This run uses the ASAP7 PDK with modified .lib files. The gates' delay, capacitance and power values were changed, so the results differ from those of the original ASAP7. The other PDK files (.lef, .gds, wire RC) are unchanged.

### config.mk
export PLATFORM = asap7
export DESIGN_NAME = cmos_rgb565_capture
export DESIGN_NICKNAME = d
export VERILOG_FILES = /design/src/rtl/cmos_pkg.sv /design/src/rtl/cmos_edge_det.sv /design/src/rtl/cmos_rgb565_capture.sv
export SDC_FILE = /design/constraint.sdc
export NUM_CORES = 1
export LEC_CHECK = 0
export BC_NLDM_LIB_FILES = /design/modified/asap7sc7p5t_AO_RVT_FF_nldm_211120.lib /design/modified/asap7sc7p5t_INVBUF_RVT_FF_nldm_220122.lib /design/modified/asap7sc7p5t_OA_RVT_FF_nldm_211120.lib /design/modified/asap7sc7p5t_SIMPLE_RVT_FF_nldm_211120.lib /design/modified/asap7sc7p5t_SEQ_RVT_FF_nldm_220123.lib
export BUFFER_PORTS_ARGS = -buffer_cell BUFx2_ASAP7_75t_R
export CORE_MARGIN = 3
export CORE_UTILIZATION = 35
export CORNER = BC
export CTS_BUF_LIST = BUFx8_ASAP7_75t_R
export CTS_CLUSTER_DIAMETER = 5
export DETAILED_ROUTE_END_ITERATION = 12
export GPL_ROUTABILITY_DRIVEN = 1
export HOLD_SLACK_MARGIN = 8.0
export PLACE_DENSITY = 0.53
export SLEW_MARGIN = 25
export SYNTH_ARGS = -nofsm -noshare
export SYNTH_HDL_FRONTEND = slang
export SYNTH_SLANG_ARGS = --single-unit
### constraint.sdc
# times in ps, capacitances in fF
create_clock -name cmos_pclk -period 860 [get_ports cmos_pclk]
set_clock_uncertainty 5 [all_clocks]
set_input_delay 86 -clock cmos_pclk [delete_from_list [all_inputs] [get_ports cmos_pclk]]
set_output_delay 86 -clock cmos_pclk [all_outputs]
set_load 1 [all_outputs]
### src/rtl/cmos_pkg.sv
// Shared types and defaults for the CMOS RGB565 capture stage.
package cmos_pkg;

  typedef enum logic [1:0] {
    SETTLE = 2'd0,
    SYNC   = 2'd1,
    ACTIVE = 2'd2
  } state_t;

  localparam int H_ACTIVE_DEF    = 640;
  localparam int V_ACTIVE_DEF    = 480;
  localparam int SKIP_FRAMES_DEF = 10;

  localparam int R_W   = 5;
  localparam int G_W   = 6;
  localparam int B_W   = 5;
  localparam int PIX_W = R_W + G_W + B_W;

  localparam int X_W = 11;
  localparam int Y_W = 10;

endpackage

### src/rtl/cmos_edge_det.sv
// Registers a 1-bit sensor input and flags its rising and falling edges.
module cmos_edge_det (
  input  logic clk,
  input  logic rst,
  input  logic d,
  output logic q,
  output logic rise,
  output logic fall
);

  logic q_d;

  // Input register plus one delayed copy for edge comparison.
  always_ff @(posedge clk or posedge rst) begin
    if (rst) begin
      q   <= 1'b0;
      q_d <= 1'b0;
    end else begin
      q   <= d;
      q_d <= q;
    end
  end

  assign rise = q & ~q_d;
  assign fall = ~q & q_d;

endmodule

### src/rtl/cmos_rgb565_capture.sv
// Assembles the sensor byte stream into RGB565 pixels with frame framing,
// start-up frame skipping, pixel coordinates and a frame-geometry check.
//
// state  | meaning
// SETTLE | discarding frames after reset while the sensor settles
// SYNC   | waiting for vsync to fall so a frame can start
// ACTIVE | capturing pixels of the current frame
module cmos_rgb565_capture
  import cmos_pkg::*;
#(
  parameter int SKIP_FRAMES = SKIP_FRAMES_DEF,
  parameter int H_ACTIVE    = H_ACTIVE_DEF,
  parameter int V_ACTIVE    = V_ACTIVE_DEF
) (
  input  logic             cmos_pclk,
  input  logic             rst,
  input  logic             cmos_vsync,
  input  logic             cmos_href,
  input  logic [7:0]       cmos_data,
  output logic [PIX_W-1:0] rgb_out,
  output logic             rgb_data_valid,
  output logic             rgb_fram_valid,
  output logic [X_W-1:0]   rgb_x,
  output logic [Y_W-1:0]   rgb_y,
  output logic             frame_err
);

  logic           vs_level_unused;  // only vsync edges drive the logic
  logic           vs_rise, vs_fall;
  logic           hs_r, hs_fall, hs_rise_unused;
  logic [7:0]     d_r;
  logic [7:0]     hi;
  logic           phase;
  logic           line_any;
  logic           bad_frame;
  logic [31:0]    skip_cnt;
  logic [X_W-1:0] x_cnt;
  logic [Y_W-1:0] y_cnt;
  state_t         state;

  logic           line_end;
  logic           line_bad;
  logic [Y_W-1:0] y_next;
  logic           frame_bad;

  cmos_edge_det u_vs (
    .clk  (cmos_pclk),
    .rst  (rst),
    .d    (cmos_vsync),
    .q    (vs_level_unused),
    .rise (vs_rise),
    .fall (vs_fall)
  );

  cmos_edge_det u_hs (
    .clk  (cmos_pclk),
    .rst  (rst),
    .d    (cmos_href),
    .q    (hs_r),
    .rise (hs_rise_unused),
    .fall (hs_fall)
  );

  // Data byte register, aligned with the registered href/vsync copies.
  always_ff @(posedge cmos_pclk or posedge rst) begin
    if (rst) d_r <= 8'd0;
    else     d_r <= cmos_data;
  end

  // Line and frame checks; a line ending together with vsync rise is
  // folded into the closing frame's verdict.
  always_comb begin
    line_end  = hs_fall && (state == ACTIVE) && line_any;
    line_bad  = (x_cnt != X_W'(H_ACTIVE)) || phase;
    y_next    = y_cnt;
    if (line_end && (y_cnt != {Y_W{1'b1}})) y_next = y_cnt + 1'b1;
    frame_bad = bad_frame || (line_end && line_bad) ||
                (y_next != Y_W'(V_ACTIVE));
  end

  // Framing FSM with byte pairing, counters and registered outputs.
  always_ff @(posedge cmos_pclk or posedge rst) begin
    if (rst) begin
      state          <= SETTLE;
      skip_cnt       <= 32'd0;
      hi             <= 8'd0;
      phase          <= 1'b0;
      line_any       <= 1'b0;
      bad_frame      <= 1'b0;
      x_cnt          <= '0;
      y_cnt          <= '0;
      rgb_out        <= '0;
      rgb_data_valid <= 1'b0;
      rgb_fram_valid <= 1'b0;
      rgb_x          <= '0;
      rgb_y          <= '0;
      frame_err      <= 1'b0;
    end else begin
      rgb_data_valid <= 1'b0;
      frame_err      <= 1'b0;
      case (state)
        SETTLE: begin
          if (vs_rise) begin
            if (skip_cnt + 32'd1 >= 32'(SKIP_FRAMES)) state <= SYNC;
            else skip_cnt <= skip_cnt + 32'd1;
          end
        end
        SYNC: begin
          if (vs_fall) begin
            state          <= ACTIVE;
            rgb_fram_valid <= 1'b1;
            x_cnt          <= '0;
            y_cnt          <= '0;
            phase          <= 1'b0;
            line_any       <= 1'b0;
            bad_frame      <= 1'b0;
          end
        end
        ACTIVE: begin
          if (hs_r) begin
            line_any <= 1'b1;
            phase    <= ~phase;
            if (!phase) begin
              hi <= d_r;
            end else begin
              rgb_out        <= {hi, d_r};
              rgb_data_valid <= 1'b1;
              rgb_x          <= x_cnt;
              rgb_y          <= y_cnt;
              if (x_cnt != {X_W{1'b1}}) x_cnt <= x_cnt + 1'b1;
            end
          end else begin
            phase <= 1'b0;
          end
          if (line_end) begin
            x_cnt    <= '0;
            y_cnt    <= y_next;
            line_any <= 1'b0;
            if (line_bad) bad_frame <= 1'b1;
          end
          if (vs_rise) begin
            state          <= SYNC;
            rgb_fram_valid <= 1'b0;
            frame_err      <= frame_bad;
            bad_frame      <= 1'b0;
          end
        end
        default: state <= SETTLE;
      endcase
    end
  end

endmodule

### asap7_excerpts/config.mk
# From asap7/config.mk (excerpt)
# The design's config.mk overrides what is set with ?=.
export DONT_USE_CELLS          = *x1p*_ASAP7* *xp*_ASAP7*
export DONT_USE_CELLS          += SDF* ICG*
export IO_PLACER_H             ?= M4
export IO_PLACER_V             ?= M5
export MIN_ROUTING_LAYER       ?= M2
export MIN_CLK_ROUTING_LAYER   ?= M4
export MAX_ROUTING_LAYER       ?= M7
### asap7_excerpts/tech.lef
# From asap7/lef/asap7_tech_1x_201209.lef (excerpt)
LAYER M2
  TYPE ROUTING ;
  DIRECTION HORIZONTAL ;
  WIDTH 0.018 ;
  PITCH 0.045 0.036 ;
END M2
LAYER M3
  TYPE ROUTING ;
  DIRECTION VERTICAL ;
  PITCH 0.036 ;
  WIDTH 0.018 ;
END M3
LAYER M4
  TYPE ROUTING ;
  DIRECTION HORIZONTAL ;
  PITCH 0.048 ;
  WIDTH 0.024 ;
END M4
LAYER M5
  TYPE ROUTING ;
  DIRECTION VERTICAL ;
  PITCH 0.048 ;
  WIDTH 0.024 ;
END M5
LAYER M6
  TYPE ROUTING ;
  DIRECTION HORIZONTAL ;
  PITCH 0.064 ;
  WIDTH 0.032 ;
END M6
LAYER M7
  TYPE ROUTING ;
  DIRECTION VERTICAL ;
  PITCH 0.064 ;
  WIDTH 0.032 ;
  TYPE ROUTING ;
  DIRECTION VERTICAL ;
END M7
# From asap7/lef/asap7sc7p5t_28_R_1x_220121a.lef (excerpt)
SITE asap7sc7p5t
  CLASS CORE ;
  SIZE 0.054 BY 0.270 ;
END asap7sc7p5t
### asap7_excerpts/setRC.tcl
# From asap7/setRC.tcl (excerpt)
# kohm/um and fF/um, for estimates until the routed wires are extracted.
set_layer_rc -layer M2 -resistance 4.62311E-02 -capacitance 1.84542E-01
set_layer_rc -layer M3 -resistance 3.63251E-02 -capacitance 1.53955E-01
set_layer_rc -layer M4 -resistance 2.03083E-02 -capacitance 1.89434E-01
set_layer_rc -layer M5 -resistance 1.93005E-02 -capacitance 1.71593E-01
set_layer_rc -layer M6 -resistance 1.18619E-02 -capacitance 1.76146E-01
set_layer_rc -layer M7 -resistance 1.25311E-02 -capacitance 1.47030E-01
set_wire_rc -signal -resistance 3.23151E-02 -capacitance 1.73323E-01
set_wire_rc -clock -resistance 5.13971E-02 -capacitance 1.44549E-01
### asap7_excerpts/modified/cells.lib
/* modified .lib (not the original values) */
/* An excerpt, not the whole library; the values are the modified ones that the flow read. Cells:
   for some kinds of gate, the type with the most instances after synthesis of run 1. It also covers
   part of the worst setup path after layout of run 1. Delay tables are given for some arcs of that
   path, cut to the rows and columns near its slews and loads. Further tables are examples, with
   their first few index points only. All files have the units and conditions of the first. Other
   cells, attributes and tables are omitted. */
/* /design/modified/asap7sc7p5t_AO_RVT_FF_nldm_211120.lib (modified) */
library (asap7sc7p5t_AO_RVT_FF_nldm_211120) {
  delay_model : table_lookup;
  capacitive_load_unit (1,ff);
  leakage_power_unit : "1pW";
  time_unit : "1ps";
  voltage_unit : "1V";
  nom_voltage : 0.77;
  lu_table_template (delay_template_7x7_x1) {
    variable_1 : input_net_transition;
    variable_2 : total_output_net_capacitance;
  }
  cell (AO21x1_ASAP7_75t_R) {
    area : 0.08748;
    leakage_power () {
      value : 116.461;
    }
    pin (Y) {
      direction : output;
      function : "(A1 * A2) + (B)";
      timing () {
        related_pin : "A1";
        timing_sense : positive_unate;
        timing_type : combinational;
        cell_rise (delay_template_7x7_x1) {
          index_1 ("5, 10");
          index_2 ("0.72, 1.44, 2.88");
          values ( \
            "11.198, 13.2638, 16.9639", \
            "11.9953, 14.0645, 17.7597" \
          );
        }
      }
    }
    pin (A1) {
      direction : input;
      capacitance : 0.651008;
    }
    pin (A2) {
      direction : input;
      capacitance : 0.665882;
    }
    pin (B) {
      direction : input;
      capacitance : 0.666186;
    }
  }
}
/* /design/modified/asap7sc7p5t_INVBUF_RVT_FF_nldm_220122.lib (modified) */
library (asap7sc7p5t_INVBUF_RVT_FF_nldm_211120) {
  lu_table_template (delay_template_7x7_x1) {
    variable_1 : input_net_transition;
    variable_2 : total_output_net_capacitance;
  }
  cell (BUFx2_ASAP7_75t_R) {
    area : 0.0729;
    leakage_power () {
      value : 80.8901;
    }
    pin (Y) {
      direction : output;
      function : "A";
      timing () {
        related_pin : "A";
        timing_sense : positive_unate;
        timing_type : combinational;
        cell_rise (delay_template_7x7_x1) {
          index_1 ("5, 10");
          index_2 ("1.44, 2.88, 5.76");
          values ( \
            "12.063, 14.2371, 18.0921", \
            "13.5125, 15.681, 19.5384" \
          );
        }
      }
    }
    pin (A) {
      direction : input;
      capacitance : 0.698221;
    }
  }
  cell (INVx1_ASAP7_75t_R) {
    area : 0.04374;
    leakage_power () {
      value : 45.6627;
    }
    pin (Y) {
      direction : output;
      function : "!A";
      timing () {
        related_pin : "A";
        timing_sense : negative_unate;
        timing_type : combinational;
        cell_rise (delay_template_7x7_x1) {
          index_1 ("5, 10, 20");
          index_2 ("0.72, 1.44");
          values ( \
            "4.01549, 5.54232", \
            "5.15819, 6.84248", \
            "6.77535, 9.01259" \
          );
        }
      }
    }
    pin (A) {
      direction : input;
      capacitance : 0.929854;
    }
  }
}
/* /design/modified/asap7sc7p5t_OA_RVT_FF_nldm_211120.lib (modified) */
library (asap7sc7p5t_OA_RVT_FF_nldm_211120) {
  lu_table_template (delay_template_7x7_x1) {
    variable_1 : input_net_transition;
    variable_2 : total_output_net_capacitance;
  }
  power_lut_template (power_template_7x7_x1) {
    variable_1 : input_transition_time;
    variable_2 : total_output_net_capacitance;
  }
  cell (OA21x2_ASAP7_75t_R) {
    area : 0.10206;
    leakage_power () {
      value : 103.002;
    }
    pin (Y) {
      direction : output;
      function : "(A1 * B) + (A2 * B)";
      internal_power () {
        related_pin : "B";
        when : "(!A1 * A2)";
        rise_power (power_template_7x7_x1) {
          index_1 ("5, 10, 20");
          index_2 ("1.44, 2.88");
          values ( \
            "0.283008, 0.296105", \
            "0.275318, 0.287546", \
            "0.269119, 0.277869" \
          );
        }
      }
    }
    pin (A1) {
      direction : input;
      capacitance : 0.729661;
    }
    pin (A2) {
      direction : input;
      capacitance : 0.765218;
    }
    pin (B) {
      direction : input;
      capacitance : 0.750859;
    }
  }
  cell (OA31x2_ASAP7_75t_R) {
    area : 0.2187;
    pin (Y) {
      direction : output;
      function : "(A1 * B1) + (A2 * B1) + (A3 * B1)";
      timing () {
        related_pin : "A3";
        timing_sense : positive_unate;
        timing_type : combinational;
        cell_rise (delay_template_7x7_x1) {
          index_1 ("10, 20, 40");
          index_2 ("1.44, 2.88");
          values ( \
            "14.1404, 16.087", \
            "16.1703, 18.1061", \
            "19.3159, 21.2859" \
          );
        }
      }
    }
    pin (A1) {
      direction : input;
      capacitance : 1.15269;
    }
    pin (A2) {
      direction : input;
      capacitance : 1.15778;
    }
    pin (A3) {
      direction : input;
      capacitance : 1.36725;
    }
    pin (B1) {
      direction : input;
      capacitance : 0.656274;
    }
  }
}
/* /design/modified/asap7sc7p5t_SIMPLE_RVT_FF_nldm_211120.lib (modified) */
library (asap7sc7p5t_SIMPLE_RVT_FF_nldm_250407) {
  lu_table_template (delay_template_7x7) {
    variable_1 : input_net_transition;
    variable_2 : total_output_net_capacitance;
  }
  power_lut_template (power_template_7x7) {
    variable_1 : input_transition_time;
    variable_2 : total_output_net_capacitance;
  }
  cell (AND2x2_ASAP7_75t_R) {
    area : 0.08748;
    cell_leakage_power : 122.462;
    leakage_power () {
      value : 122.462;
    }
    pin (Y) {
      direction : output;
      function : "(A * B)";
    }
    pin (A) {
      direction : input;
      capacitance : 0.588148;
    }
    pin (B) {
      direction : input;
      capacitance : 0.600091;
    }
  }
  cell (AND5x2_ASAP7_75t_R) {
    area : 0.2916;
    pin (Y) {
      direction : output;
      function : "(A * B * C * D * E)";
      timing () {
        related_pin : "B";
        timing_sense : positive_unate;
        timing_type : combinational;
        cell_rise (delay_template_7x7) {
          index_1 ("10, 20");
          index_2 ("11.52, 23.04, 46.08");
          values ( \
            "40.6975, 56.2493, 85.733", \
            "42.6953, 58.23, 87.7465" \
          );
        }
      }
    }
    pin (A) {
      direction : input;
      capacitance : 1.1301;
    }
    pin (B) {
      direction : input;
      capacitance : 1.08014;
    }
    pin (C) {
      direction : input;
      capacitance : 1.11321;
    }
    pin (D) {
      direction : input;
      capacitance : 1.07857;
    }
    pin (E) {
      direction : input;
      capacitance : 1.06638;
    }
  }
  cell (NAND2x1_ASAP7_75t_R) {
    area : 0.08748;
    cell_leakage_power : 64.9903;
    leakage_power () {
      value : 64.9903;
    }
    pin (Y) {
      direction : output;
      function : "(!A) + (!B)";
      timing () {
        related_pin : "A";
        timing_sense : negative_unate;
        timing_type : combinational;
        cell_rise (delay_template_7x7) {
          index_1 ("5, 10");
          index_2 ("0.72, 1.44");
          values ( \
            "7.91004, 9.95234", \
            "9.58186, 11.6364" \
          );
        }
      }
      internal_power () {
        related_pin : "B";
        rise_power (power_template_7x7) {
          index_1 ("5, 10, 20");
          index_2 ("0.72, 1.44, 2.88");
          values ( \
            "0.3341, 0.365279, 0.393807", \
            "0.304719, 0.33177, 0.363234", \
            "0.294332, 0.310515, 0.332225" \
          );
        }
      }
    }
    pin (A) {
      direction : input;
      capacitance : 1.53215;
    }
    pin (B) {
      direction : input;
      capacitance : 1.53438;
    }
  }
  cell (NOR2x1_ASAP7_75t_R) {
    area : 0.08748;
    cell_leakage_power : 41.2856;
    leakage_power () {
      value : 41.2856;
    }
    pin (Y) {
      direction : output;
      function : "(!A * !B)";
      timing () {
        related_pin : "B";
        timing_sense : negative_unate;
        timing_type : combinational;
        cell_fall (delay_template_7x7) {
          index_1 ("40, 80, 160");
          index_2 ("0.72, 1.44");
          values ( \
            "11.4497, 14.9524", \
            "14.5917, 19.2001", \
            "18.7978, 24.8735" \
          );
        }
      }
    }
    pin (A) {
      direction : input;
      capacitance : 1.03497;
    }
    pin (B) {
      direction : input;
      capacitance : 1.04898;
    }
  }
  cell (OR2x2_ASAP7_75t_R) {
    area : 0.08748;
    pin (Y) {
      direction : output;
      function : "(A) + (B)";
      timing () {
        related_pin : "A";
        timing_sense : positive_unate;
        timing_type : combinational;
        cell_fall (delay_template_7x7) {
          index_1 ("20, 40, 80");
          index_2 ("11.52, 23.04");
          values ( \
            "30.1074, 42.2414", \
            "33.4102, 45.5758", \
            "38.2026, 50.4339" \
          );
        }
      }
    }
    pin (A) {
      direction : input;
      capacitance : 0.585601;
    }
    pin (B) {
      direction : input;
      capacitance : 0.583483;
    }
  }
  cell (OR3x1_ASAP7_75t_R) {
    area : 0.08748;
    cell_leakage_power : 70.6225;
    leakage_power () {
      value : 70.6225;
    }
    pin (Y) {
      direction : output;
      function : "(A) + (B) + (C)";
    }
    pin (A) {
      direction : input;
      capacitance : 0.666769;
    }
    pin (B) {
      direction : input;
      capacitance : 0.625451;
    }
    pin (C) {
      direction : input;
      capacitance : 0.659193;
    }
  }
  cell (TIEHIx1_ASAP7_75t_R) {
    area : 0.04374;
    cell_leakage_power : 1.19349;
    leakage_power () {
      value : 1.19349;
    }
    pin (H) {
      direction : output;
      function : "1";
    }
  }
  cell (XNOR2x2_ASAP7_75t_R) {
    area : 0.16038;
    cell_leakage_power : 106.512;
    leakage_power () {
      value : 106.512;
    }
    pin (Y) {
      direction : output;
      function : "(A * B) + (!A * !B)";
      timing () {
        related_pin : "A";
        timing_sense : non_unate;
        timing_type : combinational;
        cell_rise (delay_template_7x7) {
          index_1 ("5, 10");
          index_2 ("1.44, 2.88, 5.76");
          values ( \
            "17.4177, 19.3223, 22.7417", \
            "18.3882, 20.2973, 23.7134" \
          );
        }
      }
    }
    pin (A) {
      direction : input;
      capacitance : 1.04977;
    }
    pin (B) {
      direction : input;
      capacitance : 0.98391;
    }
  }
}
/* /design/modified/asap7sc7p5t_SEQ_RVT_FF_nldm_220123.lib (modified) */
library (asap7sc7p5t_SEQ_RVT_FF_nldm_220123) {
  lu_table_template (delay_template_7x7) {
    variable_1 : input_net_transition;
    variable_2 : total_output_net_capacitance;
  }
  power_lut_template (passive_power_template_7x1) {
    variable_1 : input_transition_time;
  }
  cell (DFFASRHQNx1_ASAP7_75t_R) {
    area : 0.37908;
    leakage_power () {
      value : 125.843;
    }
    pin (QN) {
      direction : output;
      function : "IQN";
      timing () {
        related_pin : "CLK";
        timing_sense : non_unate;
        timing_type : rising_edge;
        cell_fall (delay_template_7x7) {
          index_1 ("10, 20, 40");
          index_2 ("5.76, 11.52, 23.04");
          values ( \
            "61.9796, 78.6023, 108.251", \
            "64.9811, 81.6009, 111.244", \
            "69.4167, 86.0466, 115.726" \
          );
        }
      }
    }
    pin (CLK) {
      direction : input;
      capacitance : 0.724539;
      internal_power () {
        when : "(!D * !RESETN * !SETN * !QN)";
        rise_power (passive_power_template_7x1) {
          index_1 ("5, 10, 20");
          values ( \
            "0.36795, 0.362626, 0.357469" \
          );
        }
      }
    }
    pin (D) {
      direction : input;
      capacitance : 0.897738;
    }
    pin (RESETN) {
      direction : input;
      capacitance : 1.15619;
    }
    pin (SETN) {
      direction : input;
      capacitance : 1.67682;
    }
    ff (IQN,IQNN) {
      clear : "!SETN";
      clocked_on : "CLK";
      next_state : "!D";
      preset : "!RESETN";
    }
  }
}
(results with the modified .lib)
* Yosys cells after proc, flatten, opt, wreduce, memory -nomap -nowiden
Index checks and enable logic that the tools add are counted. W data, S select, Z words.
Cells by class: add/sub/neg operators 3, magnitude comparators 1, equality and inequality tests 16, muxes and demuxes 33, bitwise operators 8, reduce and logical (&&, ||, !) cells 19
Operator list (count):
- $mux W11 | 5
- $add A32 B1 Y32 const B | 1
- $ge A32 B4 Y1 const B | 1
- $mux W10 | 3
- $pmux W11 S2 | 1
- $pmux W10 S2 | 1
- $reduce_and A3 Y1 | 6
- $mux W1 | 14
- $ne A3 B2 Y1 const B | 4
- $add A11 B1 Y11 const B | 1
- $ne A11 B10 Y1 const B | 1
- $ne A11 B11 Y1 const B | 1
- $add A10 B1 Y10 const B | 1
- $ne A10 B10 Y1 const B | 1
- $ne A10 B9 Y1 const B | 1
- $mux W2 | 4
- $pmux W1 S2 | 4
- $reduce_and A4 Y1 | 2
- $ne A2 B1 Y1 const B | 3
- $pmux W2 S3 | 1
- $not A1 Y1 | 5
- $reduce_and A5 Y1 | 1
- $logic_and A1 B1 Y1 | 4
- $ne A2 B2 Y1 const B | 2
- 8 further kinds | 12
Storage, ports and cells: bits in registers 118, bits of input ports 12, output and inout bits 40, logic and storage cells 99

* Depth between registers and ports, before layout
Gate-level depths: netlist of run 1.
depth after elaboration 10, mapped depth 12, mapped depth without buffers 8

* Modules after synthesis
A second synthesis of run 1 with hierarchy kept.
Unflattened totals: cells, all modules 542, area, all modules 83.266 sq um
By module, submodules not included:
- cmos_rgb565_capture | instances 1, cells each 528, area an instance 80.963 sq um, sequential area each 43.215 sq um
- cmos_edge_det | instances 2, cells each 7, area an instance 1.152 sq um, sequential area each 0.758 sq um

* Worst setup path after synthesis of run 1
Ideal clock, no wire load.
kind register to register, start point register skip_cnt[1], end point register skip_cnt[2], library setup time 15.7 ps, data arrival time 283.6 ps, data required time 839.3 ps, slack 555.7 ps, cell stages (with the launch flop) 12, path buffers 3, clock period less this slack 304.3 ps, cells stage by stage DFFASRHQNx1 > OR5x1 > BUFx3 > OR2x2 > BUFx6f > BUFx6f > XNOR2x2 > OA211x2 > AND5x1 > AND5x2 > AND4x1 > XNOR2x2
On the way: cells in the longest elaborated chain, start to end 4
Ends and longest elaborated chain:
- start: declaration | line cmos_rgb565_capture.sv:36 | logic [31:0] skip_cnt;
- start signal: assignment | line cmos_rgb565_capture.sv:105 | else skip_cnt <= skip_cnt + 32'd1;
- $add A32 B1 Y32 (*) | line cmos_rgb565_capture.sv:104, cmos_rgb565_capture.sv:105
- $ge A32 B4 Y1 | line cmos_rgb565_capture.sv:104 | if (skip_cnt + 32'd1 >= 32'(SKIP_FRAMES)) state <= SYNC;
- $not A1 Y1 (no source line)
- $reduce_and A3 Y1 (no source line)
Mark *: on every way between the ends. The rest lies on a longest branch, timed or not. A chain may end at the register's enable or synchronous reset.

* Worst setup path after layout of run 1
start point register skip_cnt[1], end point register skip_cnt[17]
Same word-level chain as after synthesis.

* The excerpt's cells in the synthesized netlist of run 1
Instances and area:
- DFFASRHQNx1 | count 118, total area 44.731 sq um
- INVx1 | count 70, total area 3.062 sq um
- NAND2x1 | count 52, total area 4.549 sq um
- OA21x2 | count 47, total area 4.797 sq um
- NOR2x1 | count 35, total area 3.062 sq um
- OR3x1 | count 25, total area 2.187 sq um
- AO21x1 | count 21, total area 1.837 sq um
- AND2x2 | count 19, total area 1.662 sq um
- BUFx2 | count 18, total area 1.312 sq um
- OR2x2 | count 15, total area 1.312 sq um
- XNOR2x2 | count 8, total area 1.283 sq um
- AND5x2 | count 3, total area 0.875 sq um
- OA31x2 | count 1, total area 0.219 sq um
- TIEHIx1 | count 1, total area 0.044 sq um
- other types (21) | count 119, total area 14.230 sq um
- total | count 552, total area 85.162 sq um

* Cell delays on the worst setup path of the routed design of run 1
Extracted parasitics: loads include the wires, and delays are computed at the effective capacitance, not at the whole load.
Launch: kind register to register, clock arrival at the launching flip-flop 53.5 ps
Arc by arc:
- DFFASRHQNx1 | arc CLK -> QN, edge in and out rise -> fall, wire delay to the input 0.0 ps, input transition 13.3 ps, load 5.82 fF, arc delay 62.8 ps
- OR5x1 | arc B -> Y, edge in and out fall -> fall, wire delay to the input 0.7 ps, input transition 44.9 ps, load 6.63 fF, arc delay 47.6 ps
- OR2x2 | arc A -> Y, edge in and out fall -> fall, wire delay to the input 2.1 ps, input transition 39.5 ps, load 18.07 fF, arc delay 38.8 ps
- NOR3x2 | arc A -> Y, edge in and out fall -> rise, wire delay to the input 1.9 ps, input transition 47.5 ps, load 2.28 fF, arc delay 15.1 ps
- AND5x1 | arc E -> Y, edge in and out rise -> rise, wire delay to the input 0.3 ps, input transition 21.4 ps, load 1.66 fF, arc delay 32.3 ps
- OA31x2 | arc A3 -> Y, edge in and out rise -> rise, wire delay to the input 0.2 ps, input transition 17.1 ps, load 2.43 fF, arc delay 16.8 ps
- AND5x2 | arc A -> Y, edge in and out rise -> rise, wire delay to the input 0.2 ps, input transition 9.2 ps, load 1.12 fF, arc delay 21.8 ps
- AND5x2 | arc B -> Y, edge in and out rise -> rise, wire delay to the input 0.1 ps, input transition 10.7 ps, load 44.58 fF, arc delay 78.2 ps
- NOR2x1 | arc B -> Y, edge in and out rise -> fall, wire delay to the input 15.2 ps, input transition 150.3 ps, load 1.31 fF, arc delay 23.1 ps
At the end point: data arrival time 410.8 ps, data required time 897.3 ps, slack 486.4 ps

(results with the modified .lib)
==> results of run 1 <==
stage by stage:
| stage | area, um^2 | total power [uW] | util |
|---|---|---|---|
| final | 100.2 | 774.9 | 0.4261 |
| after global routing | 100.2 | 800.8 | 0.4261 |
| after CTS | 100.2 | 782.7 | 0.4261 |
| after floorplan | 90.28 | 449.8 | - |
| after detailed placement | 95.73 | 505.1 | 0.4071 |
| after global placement | 95.29 | 502.2 | 0.4053 |
worst max-delay path, cell delays in order (launching register included):
cell and delay [ps]:
DFFASRHQNx1 63, OR5x1 48, OR2x2 39, NOR3x2 15
AND5x1 32, OA31x2 17, AND5x2 22, AND5x2 78
NOR2x1 23
registers in the layout, indices dropped and copies added, names as in the netlist, 2 cells and up:
name	flops
rgb_out	16
state	2
rgb_y	10
skip_cnt	32
d_r	8
rgb_x	11
hi	8
x_cnt	11
y_cnt	10
worst min path at each step:
stage               slack [ps]            endpoint             start  depth (start not counted)
finish                      25    u_vs.q$_DFF_PP0_        cmos_vsync                          1
global route                25    u_vs.q$_DFF_PP0_        cmos_vsync                          1
CTS                         27    d_r[3]$_DFF_PP0_      cmos_data[3]                          1
detailed placement          33  u_vs.q_d$_DFF_PP0_  u_vs.q$_DFF_PP0_                          1
global placement            32  u_vs.q_d$_DFF_PP0_  u_vs.q$_DFF_PP0_                          1
floorplan                   31  u_vs.q_d$_DFF_PP0_  u_vs.q$_DFF_PP0_                          1
logic make-up after synthesis:
kind of cell | count (synthesis) | share of synthesized area
and+or+nand+nor | 209 | 0.2416
xor gates and xnor gates | 10 | 0.01883
AOI/OAI and AO/OA | 120 | 0.1522
DFF | 118 | 0.5253
other | 1 | 0.0005136
buffers and inverters | 94 | 0.06163
final cells by class:
type | count | area, um^2 | share of cell area
clock buffers | 17 | 2.974 | 0.02969
clock inverters | 15 | 1.487 | 0.01484
inverters | 70 | 3.106 | 0.03100
multi-input cells | 339 | 35.14 | 0.3507
flip-flops and latches | 118 | 44.73 | 0.4464
well taps | 112 | 3.266 | 0.03260
tie cells | 118 | 5.161 | 0.05151
repair buffers | 54 | 4.330 | 0.04322
cell usage after synthesis (2+ instances only):
cell type    number  area share
DFFASRHQNx1     118        0.53
AND2x2           19       0.020
AND3x1           14       0.014
NOR2x2           10       0.017
INVx1            70       0.036
BUFx2            18       0.015
AND5x1            4      0.0055
NOR3x1            4      0.0075
AO21x1           21       0.022
XNOR2x2           8       0.015
OR3x1            25       0.026
XOR2x2            2      0.0038
OR4x1            15       0.018
AND5x2            3       0.010
NAND2x1          52       0.053
NOR2x1           35       0.036
OR2x2            15       0.015
OA211x2          13       0.018
OAI21x1          13       0.018
AOI21x1          14       0.019
AND4x1            6      0.0072
BUFx6f            3      0.0051
BUFx3             2      0.0021
OR5x1             6      0.0082
AO32x1            6      0.0082
OA21x2           47       0.056
power groups by stage:
stage	registers [uW]	clock network (uW)	logic, uW
2_1_floorplan	273	0	176
6_report	272	278	225
4_1_cts	272	281	229
3_3_place_gp	276	0	226
3_5_place_dp	277	0	228
5_1_grt	275	289	237
per-layer routing:
metal | up-vias | track usage | routed length, um
M1 | 2063 | - | -
M3 | 244 | 0.07927 | 762
M5 | 2 | 0.01343 | 50
M6 | 0 | 0 | 0
M4 | 53 | 0.01481 | 105
M2 | 3128 | 0.09673 | 668
M7 | - | 0 | 0
==> flow_metrics.env, run 1 <==
export IMPL_fmax_mhz=2677
export IMPL_pre_cts_ws_ps=488.8
export IMPL_p_leak_uw=0.04303
export IMPL_core_area_um2=235.1
export IMPL_p_int_uw=519.8
export IMPL_synth_cell_type_count=35
export IMPL_switching_share=0.3292
export IMPL_clkPwrFrac=0.359
export IMPL_rrSetupSlack_ps=486
export IMPL_rr_startpoint="skip_cnt[1]$_DFFE_PP0P_"
export IMPL_overflow=0
export IMPL_path_clk_slew_ps=14
export IMPL_synthArstFlopShare=1.000
export IMPL_hpwl_um=1164
export IMPL_seq_power_share=0.351
export IMPL_dp_cells=811
export IMPL_synth_ff_type="DFFASRHQNx1"
export IMPL_powerDensity_mw_per_mm2=7734
export IMPL_rsz0062_at_grt="false"
export IMPL_final_cell_count_no_fill=843
export IMPL_drive_gt1_frac=0.2845
export IMPL_grt_max_degree=47
export IMPL_cts_resized=0
export IMPL_start_kind="flop"
export IMPL_first_pass_iters=4
export IMPL_syn_inst=552
export IMPL_status="finished, final reports clean"
export IMPL_relSlewSlack=0.4983
export IMPL_syn_area_um2=85.16
export IMPL_crit_start="skip_cnt[1]$_DFFE_PP0P_"
export IMPL_pin_count=52
export IMPL_combPwrFrac=0.290
export IMPL_drt_iter0_drc=109
export IMPL_worst_hold_path_type="in -> reg"
export IMPL_worstPathRequired_ps=897
export IMPL_wl_per_cell_um=1.883
export IMPL_dieArea_um2=466.5
export IMPL_ys_warn_count=1
export IMPL_cts_setup_buffers=0
export IMPL_fin_crit_ps=373.6
export IMPL_clockBufferDepth=2
export IMPL_insertion_delay_ps=54
export IMPL_slew_violations=0
export IMPL_drc=0
export IMPL_mostFrequentLayoutCells="118 x DFFASRHQNx1, 118 x TIEHIx1, 68 x INVx1, 52 x NAND2x1, 51 x BUFx2"
export IMPL_ant_nets=0
export IMPL_fin_crit_sh=0.4344
export IMPL_critPathKind="reg -> reg"
export IMPL_syn_avg_cell_area_um2=0.1543
export IMPL_grt_pass1_wl_um=2527
export IMPL_fin_nets=730
export IMPL_hold_buffers=0
export IMPL_ys_ff_latch=118
export IMPL_worst_pin_slew_ps=160.6
export IMPL_rows=56
export IMPL_ctsHtreeMaxLevel=4
export IMPL_ir_drop_mv=2.697
export IMPL_cp_arrival_ps=411
export IMPL_start_util=0.3622
export IMPL_numCtsBuffers=17
export IMPL_r2r_end="skip_cnt[17]$_DFFE_PP0P_"
export IMPL_num_vias=5490
export IMPL_syn2layout_area_growth_pct=17.65
export IMPL_die_h_um=21.60
export IMPL_grt_pass1_vias=4893
export IMPL_drv_cap=0
export IMPL_critPathMaxFanout=29
export IMPL_finalWirelength_um=1587
export IMPL_via_per_inst=6.512
export IMPL_critPathCaptureType="flop"
export IMPL_rr_worst_depth=8
export IMPL_setup_viol=0
export IMPL_fillers=1179
export IMPL_root_buffer="BUFx8"
export IMPL_grtUsageTotal=0.04178
export IMPL_port_buffers=51
export IMPL_clock_sinks=118
export IMPL_cts_tree="done"
export IMPL_setup_slack_ps=486.4
export IMPL_seq_area_frac_synth=0.5253
export IMPL_hold_viol=0
export IMPL_hold_worst_slack_ps=24.87
export IMPL_tns_ps=0
export IMPL_dieWidth_um=21.60
export IMPL_gp_congestion=0.5450
export IMPL_crit_end="skip_cnt[17]$_DFFE_PP0P_"
export IMPL_switching_power_uw=255.1
export IMPL_diodes=0
Power figures use the tool's default switching activity.
==> run 2: changes to the inputs <==
--- a/config.mk
+++ b/config.mk
@@ -5,6 +5,7 @@
 export SDC_FILE = /design/constraint.sdc
 export NUM_CORES = 1
 export LEC_CHECK = 0
+export ABC_AREA = 1
 export BC_NLDM_LIB_FILES = /design/modified/asap7sc7p5t_AO_RVT_FF_nldm_211120.lib /design/modified/asap7sc7p5t_INVBUF_RVT_FF_nldm_220122.lib /design/modified/asap7sc7p5t_OA_RVT_FF_nldm_211120.lib /design/modified/asap7sc7p5t_SIMPLE_RVT_FF_nldm_211120.lib /design/modified/asap7sc7p5t_SEQ_RVT_FF_nldm_220123.lib
 export BUFFER_PORTS_ARGS = -buffer_cell BUFx2_ASAP7_75t_R
 export CORE_MARGIN = 3
@@ -15,7 +16,7 @@
 export DETAILED_ROUTE_END_ITERATION = 12
 export GPL_ROUTABILITY_DRIVEN = 1
 export HOLD_SLACK_MARGIN = 8.0
-export PLACE_DENSITY = 0.53
+export PLACE_DENSITY = 0.55
 export SLEW_MARGIN = 25
 export SYNTH_ARGS = -nofsm -noshare
 export SYNTH_HDL_FRONTEND = slang
==> constraint.sdc (replaced) <==
# times in ps, capacitances in fF
create_clock -name cmos_pclk -period 317 [get_ports cmos_pclk]
set_clock_uncertainty 5 [all_clocks]
set_input_delay 31.7 -clock cmos_pclk [delete_from_list [all_inputs] [get_ports cmos_pclk]]
set_output_delay 31.7 -clock cmos_pclk [all_outputs]
set_load 1 [all_outputs]
(results with the modified .lib)
==> run 2 against run 1 <==
  * Routed wire length rose by 14%
  * Synthesized area rose by 13%
  * Count of clock-buffer cells in the layout rose by 1
  * Power rose to 2.8 times the previous value
  * Largest power group unchanged
  * Critical path depth rose by 3
  * Worst hold slack got worse by 15 ps
  * Non-clock buffer count rose by 52
  * Die area rose by 9.0%
  * Clock power rose to 2.9 times the previous value
  * Sequential power rose by 130%
==> flow_metrics.env, run 2 <==
export IMPL_synthArstFlopShare=1.000
export IMPL_ant_nets=0
export IMPL_dieArea_um2=508.3
export IMPL_setup_viol=0
export IMPL_path_delay_family="simple AND/OR/NAND/NOR gates"
export IMPL_root_buffer="BUFx8"
export IMPL_first_pass_iters=3
export IMPL_rsz0062_at_grt="false"
export IMPL_fmax_mhz=3300
export IMPL_max_stage_delay_ps=65
export IMPL_cts_tree="done"
export IMPL_route_m4_wl_um=60
export IMPL_core_area_um2=266.8
export IMPL_relSlewSlack=0.5110
export IMPL_pin_count=52
export IMPL_synth_area_leaders="DFFASRHQNx1 47%, NOR2x1 12%, INVx1 5.8%"
export IMPL_ctsHtreeMaxLevel=4
export IMPL_hold_viol=0
export IMPL_synth_commonest_cells="130 x NOR2x1, 127 x INVx1, 118 x DFFASRHQNx1, 55 x AO21x1, 50 x NAND2x1"
export IMPL_syn_area_um2=95.82
export IMPL_critPathCaptureType="flop"
export IMPL_wirelength_m2_um=813
export IMPL_yosysMostFrequentCell="NOR2x1"
export IMPL_grt_pass1_vias=5650
export IMPL_dieWidth_um=22.55
export IMPL_mostFrequentLayoutCells="129 x NOR2x1, 126 x INVx1, 118 x DFFASRHQNx1, 118 x TIEHIx1, 88 x BUFx2"
export IMPL_overflow=0
export IMPL_synth_ff_type="DFFASRHQNx1"
export IMPL_crit_start="skip_cnt[2]$_DFFE_PP0P_"
export IMPL_port_buffers=51
export IMPL_grt_pass1_wl_um=2887
export IMPL_synth_cell_type_count=30
export IMPL_syn2layout_area_growth_pct=21.73
export IMPL_via_per_inst=5.794
export IMPL_fin_crit_sh=0.9561
export IMPL_status="finished, final reports clean"
export IMPL_yosys_area_share_simple=0.2917
export IMPL_numCtsBuffers=17
export IMPL_path_clk_slew_ps=14
export IMPL_ys_ff_latch=118
export IMPL_rr_startpoint="skip_cnt[2]$_DFFE_PP0P_"
export IMPL_drc=0
export IMPL_drt_iter0_drc=77
export IMPL_diodes=0
export IMPL_grtUsageTotal=0.04373
export IMPL_cp_slowest_cell="DFFASRHQNx1"
export IMPL_gp_congestion=0.5340
export IMPL_start_util=0.3591
export IMPL_clock_sinks=118
export IMPL_start_kind="flop"
export IMPL_hold_worst_slack_ps=9.800
export IMPL_synth_top_area_share=0.4668
export IMPL_worst_pin_slew_ps=156.5
export IMPL_hpwl_um=1416
export IMPL_critPathMaxFanout=15
export IMPL_crit_chain="NOR3x1 -> NAND2x1 -> NOR2x1 -> AND2x2 -> OAI22x1 -> NOR2x1 -> NAND2x1 -> NOR2x2 -> NAND3x2 -> BUFx3 -> AND2x2"
export IMPL_rows=60
export IMPL_clockBufferDepth=2
export IMPL_mostFrequentLayoutCell="NOR2x1"
export IMPL_syn_inst=692
export IMPL_finalWirelength_um=1816
export IMPL_largest_reg_flops=32
export IMPL_cp_arrival_ps=332
export IMPL_fin_crit_ps=303.1
export IMPL_worstPathRequired_ps=346
export IMPL_synth_adder_area_share=0
export IMPL_reg_largest_list="skip_cnt (32), rgb_out (16)"
export IMPL_ir_drop_mv=8.901
export IMPL_slew_violations=0
export IMPL_seq_area_frac_synth=0.4668
export IMPL_die_h_um=22.55
export IMPL_hp_start="cmos_data[7]"
export IMPL_regMostFlops="skip_cnt"
export IMPL_grt_max_degree=56
export IMPL_p_leak_uw=0.05652
export IMPL_worst_hold_path_type="in -> reg"
export IMPL_wl_per_cell_um=1.725
export IMPL_synth_comb_area_leader="simple AND/OR/NAND/NOR gates"
export IMPL_insertion_delay_ps=49
export IMPL_syn_avg_cell_area_um2=0.1385
export IMPL_powerDensity_mw_per_mm2=18440
export IMPL_critPathKind="reg -> reg"
export IMPL_tns_ps=0
export IMPL_ys_warn_count=1
export IMPL_fin_nets=932
export IMPL_path_buf_inv=1
export IMPL_synth_xor_xnor_area_share=0.02511
export IMPL_drv_cap=0
export IMPL_wl_m3_um=883
export IMPL_num_vias=6101
export IMPL_synth_top_area_cell="DFFASRHQNx1"
export IMPL_synth_compound_area_frac=0.1447
export IMPL_drive_gt1_frac=0.2508
[run 2: cell count changes after synthesis, sizes merged, moves of 13 or more]
cell   previous run  this run
NOR2             45       134
INV              70       127
OA21             47        10
AND2             19        55
AO21             21        55
OR3              25         0
AND3             14        28
OR2              15         1
OA211            13         0
[run 2: layout make-up]
cell class	instances	area (um^2)
Fill cell	1398	150.2
Timing Repair Buffer	106	8.165
Sequential cell	118	44.73
Clock buffer	18	3.149
Tie cell	118	5.161
Tap cell	120	3.499
Clock inverter	14	2.070
Inverter	127	5.584
Multi-Input combinational cell	432	44.28
[run 2: where the power goes]
group / internal, uW / total, uW / switching (uW)
Combinational: 336 / 705 / 369
Sequential: 567 / 631 / 63.9
Clock: 451 / 815 / 364
[run 2: routing by layer]
metal  track usage  share of wire
M2          0.1022           0.45
M3         0.08702           0.49
M4        0.009783          0.033
M5         0.01325          0.032
M6               0              0
M7               0              0
[run 2: stage by stage]
stage          cells  area [um^2]  setup WS, ps    util  power (uW)
5_1_grt         1053        116.6         2.056  0.4372        2221
2_1_floorplan    809        100.9         31.58       -        1179
4_1_cts         1051        116.4         10.30  0.4363        2164
3_5_place_dp     983        108.6         13.14  0.4069        1335
6_report        1053        116.6         13.93  0.4372        2151
3_3_place_gp     983        108.6         15.14  0.4069        1333
[run 2: cells by family (layout without fill, tap and decap cells)]
family,count (synthesis),count (layout)
compound gates,127,127
buf+inv,141,265
xor+xnor,15,15
other cells,1,118
simple gates,290,290
flops,118,118
[run 2: path summary, 6_finish.rpt]
kind	endpoint	slack, ps	depth (start not counted)
worst max-delay path	skip_cnt[17]$_DFFE_PP0P_	14	11
worst min-delay path	d_r[7]$_DFF_PP0_	10	4
worst max register to register	skip_cnt[17]$_DFFE_PP0P_	14	11
worst min register to register	line_any$_DFFE_PP0P_	34	1
max in group asynchronous	y_cnt[1]$_DFFE_PP0P_	187	5
min in group asynchronous	d_r[1]$_DFF_PP0_	19	4
[run 2: repair_timing]
| action | CTS | global route |
|---|---|---|
| endpoints found under the setup margin | 0 | 4 |
| endpoints found under the hold margin | 30 | 9 |
| hold buffers | 36 | 1 |
| setup buffers | 0 | 1 |
| resized for setup | 0 | 1 |
[run 2: worst reg2reg max path: cells and delay by family (launching register included)]
kind                   cells  stage delay [ps]
AND/OR/NAND/NOR            9              186
flip-flops                 1               65
buffers and inverters      1               25
AO/OA/AOI/OAI              1                8
==> run 3: changes to the inputs <==
--- a/config.mk
+++ b/config.mk
@@ -5,7 +5,6 @@
 export SDC_FILE = /design/constraint.sdc
 export NUM_CORES = 1
 export LEC_CHECK = 0
-export ABC_AREA = 1
 export BC_NLDM_LIB_FILES = /design/modified/asap7sc7p5t_AO_RVT_FF_nldm_211120.lib /design/modified/asap7sc7p5t_INVBUF_RVT_FF_nldm_220122.lib /design/modified/asap7sc7p5t_OA_RVT_FF_nldm_211120.lib /design/modified/asap7sc7p5t_SIMPLE_RVT_FF_nldm_211120.lib /design/modified/asap7sc7p5t_SEQ_RVT_FF_nldm_220123.lib
 export BUFFER_PORTS_ARGS = -buffer_cell BUFx2_ASAP7_75t_R
 export CORE_MARGIN = 3
(results with the modified .lib)
==> run 3 against run 2 <==
  * Sequential share of layout area rose by 4.0 points
  * First-iteration DRC count grew 49%
  * Worst setup slack got worse by 0.64 ps
  * Register-to-register slack about the same
  * Clock power is 4.7% lower
  * Flip-flop and latch count is the same
  * Die area shrank 8.2%
  * Critical endpoint is now skip_cnt[9]$_DFFE_PP0P_
  * Largest cell class unchanged
==> flow_metrics.env, run 3 (synthesis results as in run 1) <==
export IMPL_max_stage_delay_ps=56
export IMPL_diodes=0
export IMPL_cts_setup_buffers=0
export IMPL_drt_iter0_drc=115
export IMPL_worstPathRequired_ps=353
export IMPL_root_buffer="BUFx8"
export IMPL_ant_nets=0
export IMPL_slew_violations=0
export IMPL_rows=56
export IMPL_insertion_delay_ps=48
export IMPL_ir_drop_mv=7.077
export IMPL_crit_chain="OR5x1 -> OR2x2 -> NOR3x2 -> AND5x1 -> OA31x2 -> AND5x2 -> AND5x2 -> BUFx3 -> NOR2x2"
export IMPL_grt_pass1_wl_um=2698
export IMPL_status="finished, final reports clean"
export IMPL_cpMostUsedCell="AND5x2"
export IMPL_path_clk_slew_ps=13
export IMPL_syn2layout_area_growth_pct=24.09
export IMPL_setup_slack_ps=13.29
export IMPL_critPathKind="reg -> reg"
export IMPL_cp_slowest_cell="DFFASRHQNx1"
export IMPL_hold_viol=0
export IMPL_tns_ps=0
export IMPL_clockBufferDepth=2
export IMPL_relSlewSlack=0.6750
export IMPL_dieWidth_um=21.60
export IMPL_postLayoutCellArea_um2=105.7
export IMPL_via_per_inst=6.185
export IMPL_setup_viol=0
export IMPL_ctsHtreeMaxLevel=4
export IMPL_path_delay_family="simple AND/OR/NAND/NOR gates"
export IMPL_cp_arrival_ps=340
export IMPL_crit_start="skip_cnt[4]$_DFFE_PP0P_"
export IMPL_drc=0
export IMPL_first_pass_iters=4
export IMPL_drv_cap=0
export IMPL_start_kind="flop"
export IMPL_grtUsageTotal=0.04415
export IMPL_hpwl_um=1211
export IMPL_pin_count=52
export IMPL_fin_crit_ps=303.7
export IMPL_start_util=0.3622
export IMPL_critPathCaptureType="flop"
export IMPL_regMostFlops="skip_cnt"
export IMPL_reg_largest_list="skip_cnt (32), rgb_out (16)"
export IMPL_port_buffers=51
export IMPL_fin_crit_sh=0.9581
export IMPL_overflow=0
export IMPL_rsz0062_at_grt="false"
export IMPL_p_leak_uw=0.04884
export IMPL_fillers=1206
export IMPL_numCtsBuffers=17
export IMPL_largest_reg_flops=32
export IMPL_fmax_mhz=3293
export IMPL_grt_pass1_vias=5412
export IMPL_core_area_um2=235.1
export IMPL_num_vias=5641
export IMPL_gp_congestion=0.5335
export IMPL_wl_per_cell_um=1.799
export IMPL_mostFrequentLayoutCells="118 x DFFASRHQNx1, 118 x TIEHIx1, 88 x BUFx2, 69 x INVx1, 52 x NAND2x1"
export IMPL_dieArea_um2=466.5
export IMPL_finalWirelength_um=1641
export IMPL_cts_tree="done"
export IMPL_grt_max_degree=49
export IMPL_powerDensity_mw_per_mm2=20500
export IMPL_fin_nets=799
export IMPL_path_buf_inv=1
export IMPL_postPlaceCellArea_um2=98.53
export IMPL_worst_hold_path_type="in -> reg"
export IMPL_hp_start="cmos_vsync"
export IMPL_p_total_uw=2166
export IMPL_die_h_um=21.60
export IMPL_hold_worst_slack_ps=10.72
export IMPL_clock_sinks=118
export IMPL_critPathMaxFanout=15
export IMPL_pre_cts_ws_ps=19.18
export IMPL_drive_gt1_frac=0.3450
export IMPL_worst_pin_slew_ps=104.0
export IMPL_rr_startpoint="skip_cnt[4]$_DFFE_PP0P_"
## run 3: power breakdown
part | internal [uW] | switching [uW]
sequential | 641 | 84.2
combinational | 383 | 281
clock | 465 | 312
## run 3: metal layers
layer | wire length [um] | global-route usage | part of all wire | up-vias
M1 | - | - | - | 2201
M2 | 657 | 0.09745 | 0.40 | 3128
M3 | 826 | 0.09016 | 0.50 | 249
M4 | 104 | 0.01221 | 0.063 | 59
M5 | 52 | 0.01454 | 0.032 | 4
M6 | 0 | 0 | 0 | 0
M7 | 0 | 0 | 0 | -
## run 3: path summary, 6_finish.rpt
path | end | slack [ps] | depth (start not counted)
min in group asynchronous | skip_cnt[7]$_DFFE_PP0P_ | 15 | 4
min | u_vs.q$_DFF_PP0_ | 11 | 4
min reg2reg | u_vs.q_d$_DFF_PP0_ | 36 | 1
max | skip_cnt[9]$_DFFE_PP0P_ | 13 | 9
max in group asynchronous | x_cnt[4]$_DFFE_PP0P_ | 198 | 5
max reg2reg | skip_cnt[9]$_DFFE_PP0P_ | 13 | 9
## run 3: timing repair
action,4_1_cts,5_1_grt
gates resized for setup,0,0
hold endpoints to repair,46,0
hold buffers,37,0
## run 3: layout make-up
cell class,instances,area (um^2),area share
Timing Repair Buffer,123,9.827,0.09299
Tie cell,118,5.161,0.04884
Sequential cell,118,44.73,0.4233
Tap cell,112,3.266,0.03091
Clock buffer,20,3.499,0.03311
Clock inverter,12,0.9477,0.008968
Inverter,70,3.106,0.02939
Multi-Input combinational cell,339,35.14,0.3325
## run 3: worst min-delay path, delay by kind of cell
family   cells  cell delay [ps]
buf+inv      4               44
## run 3: per-stage QoR
step / instances / utilization
after global routing: 912 / 0.4494
final: 912 / 0.4494
after CTS: 912 / 0.4494
after detailed placement: 843 / 0.4190
after global placement: 843 / 0.4190
after floorplan: 669 / -
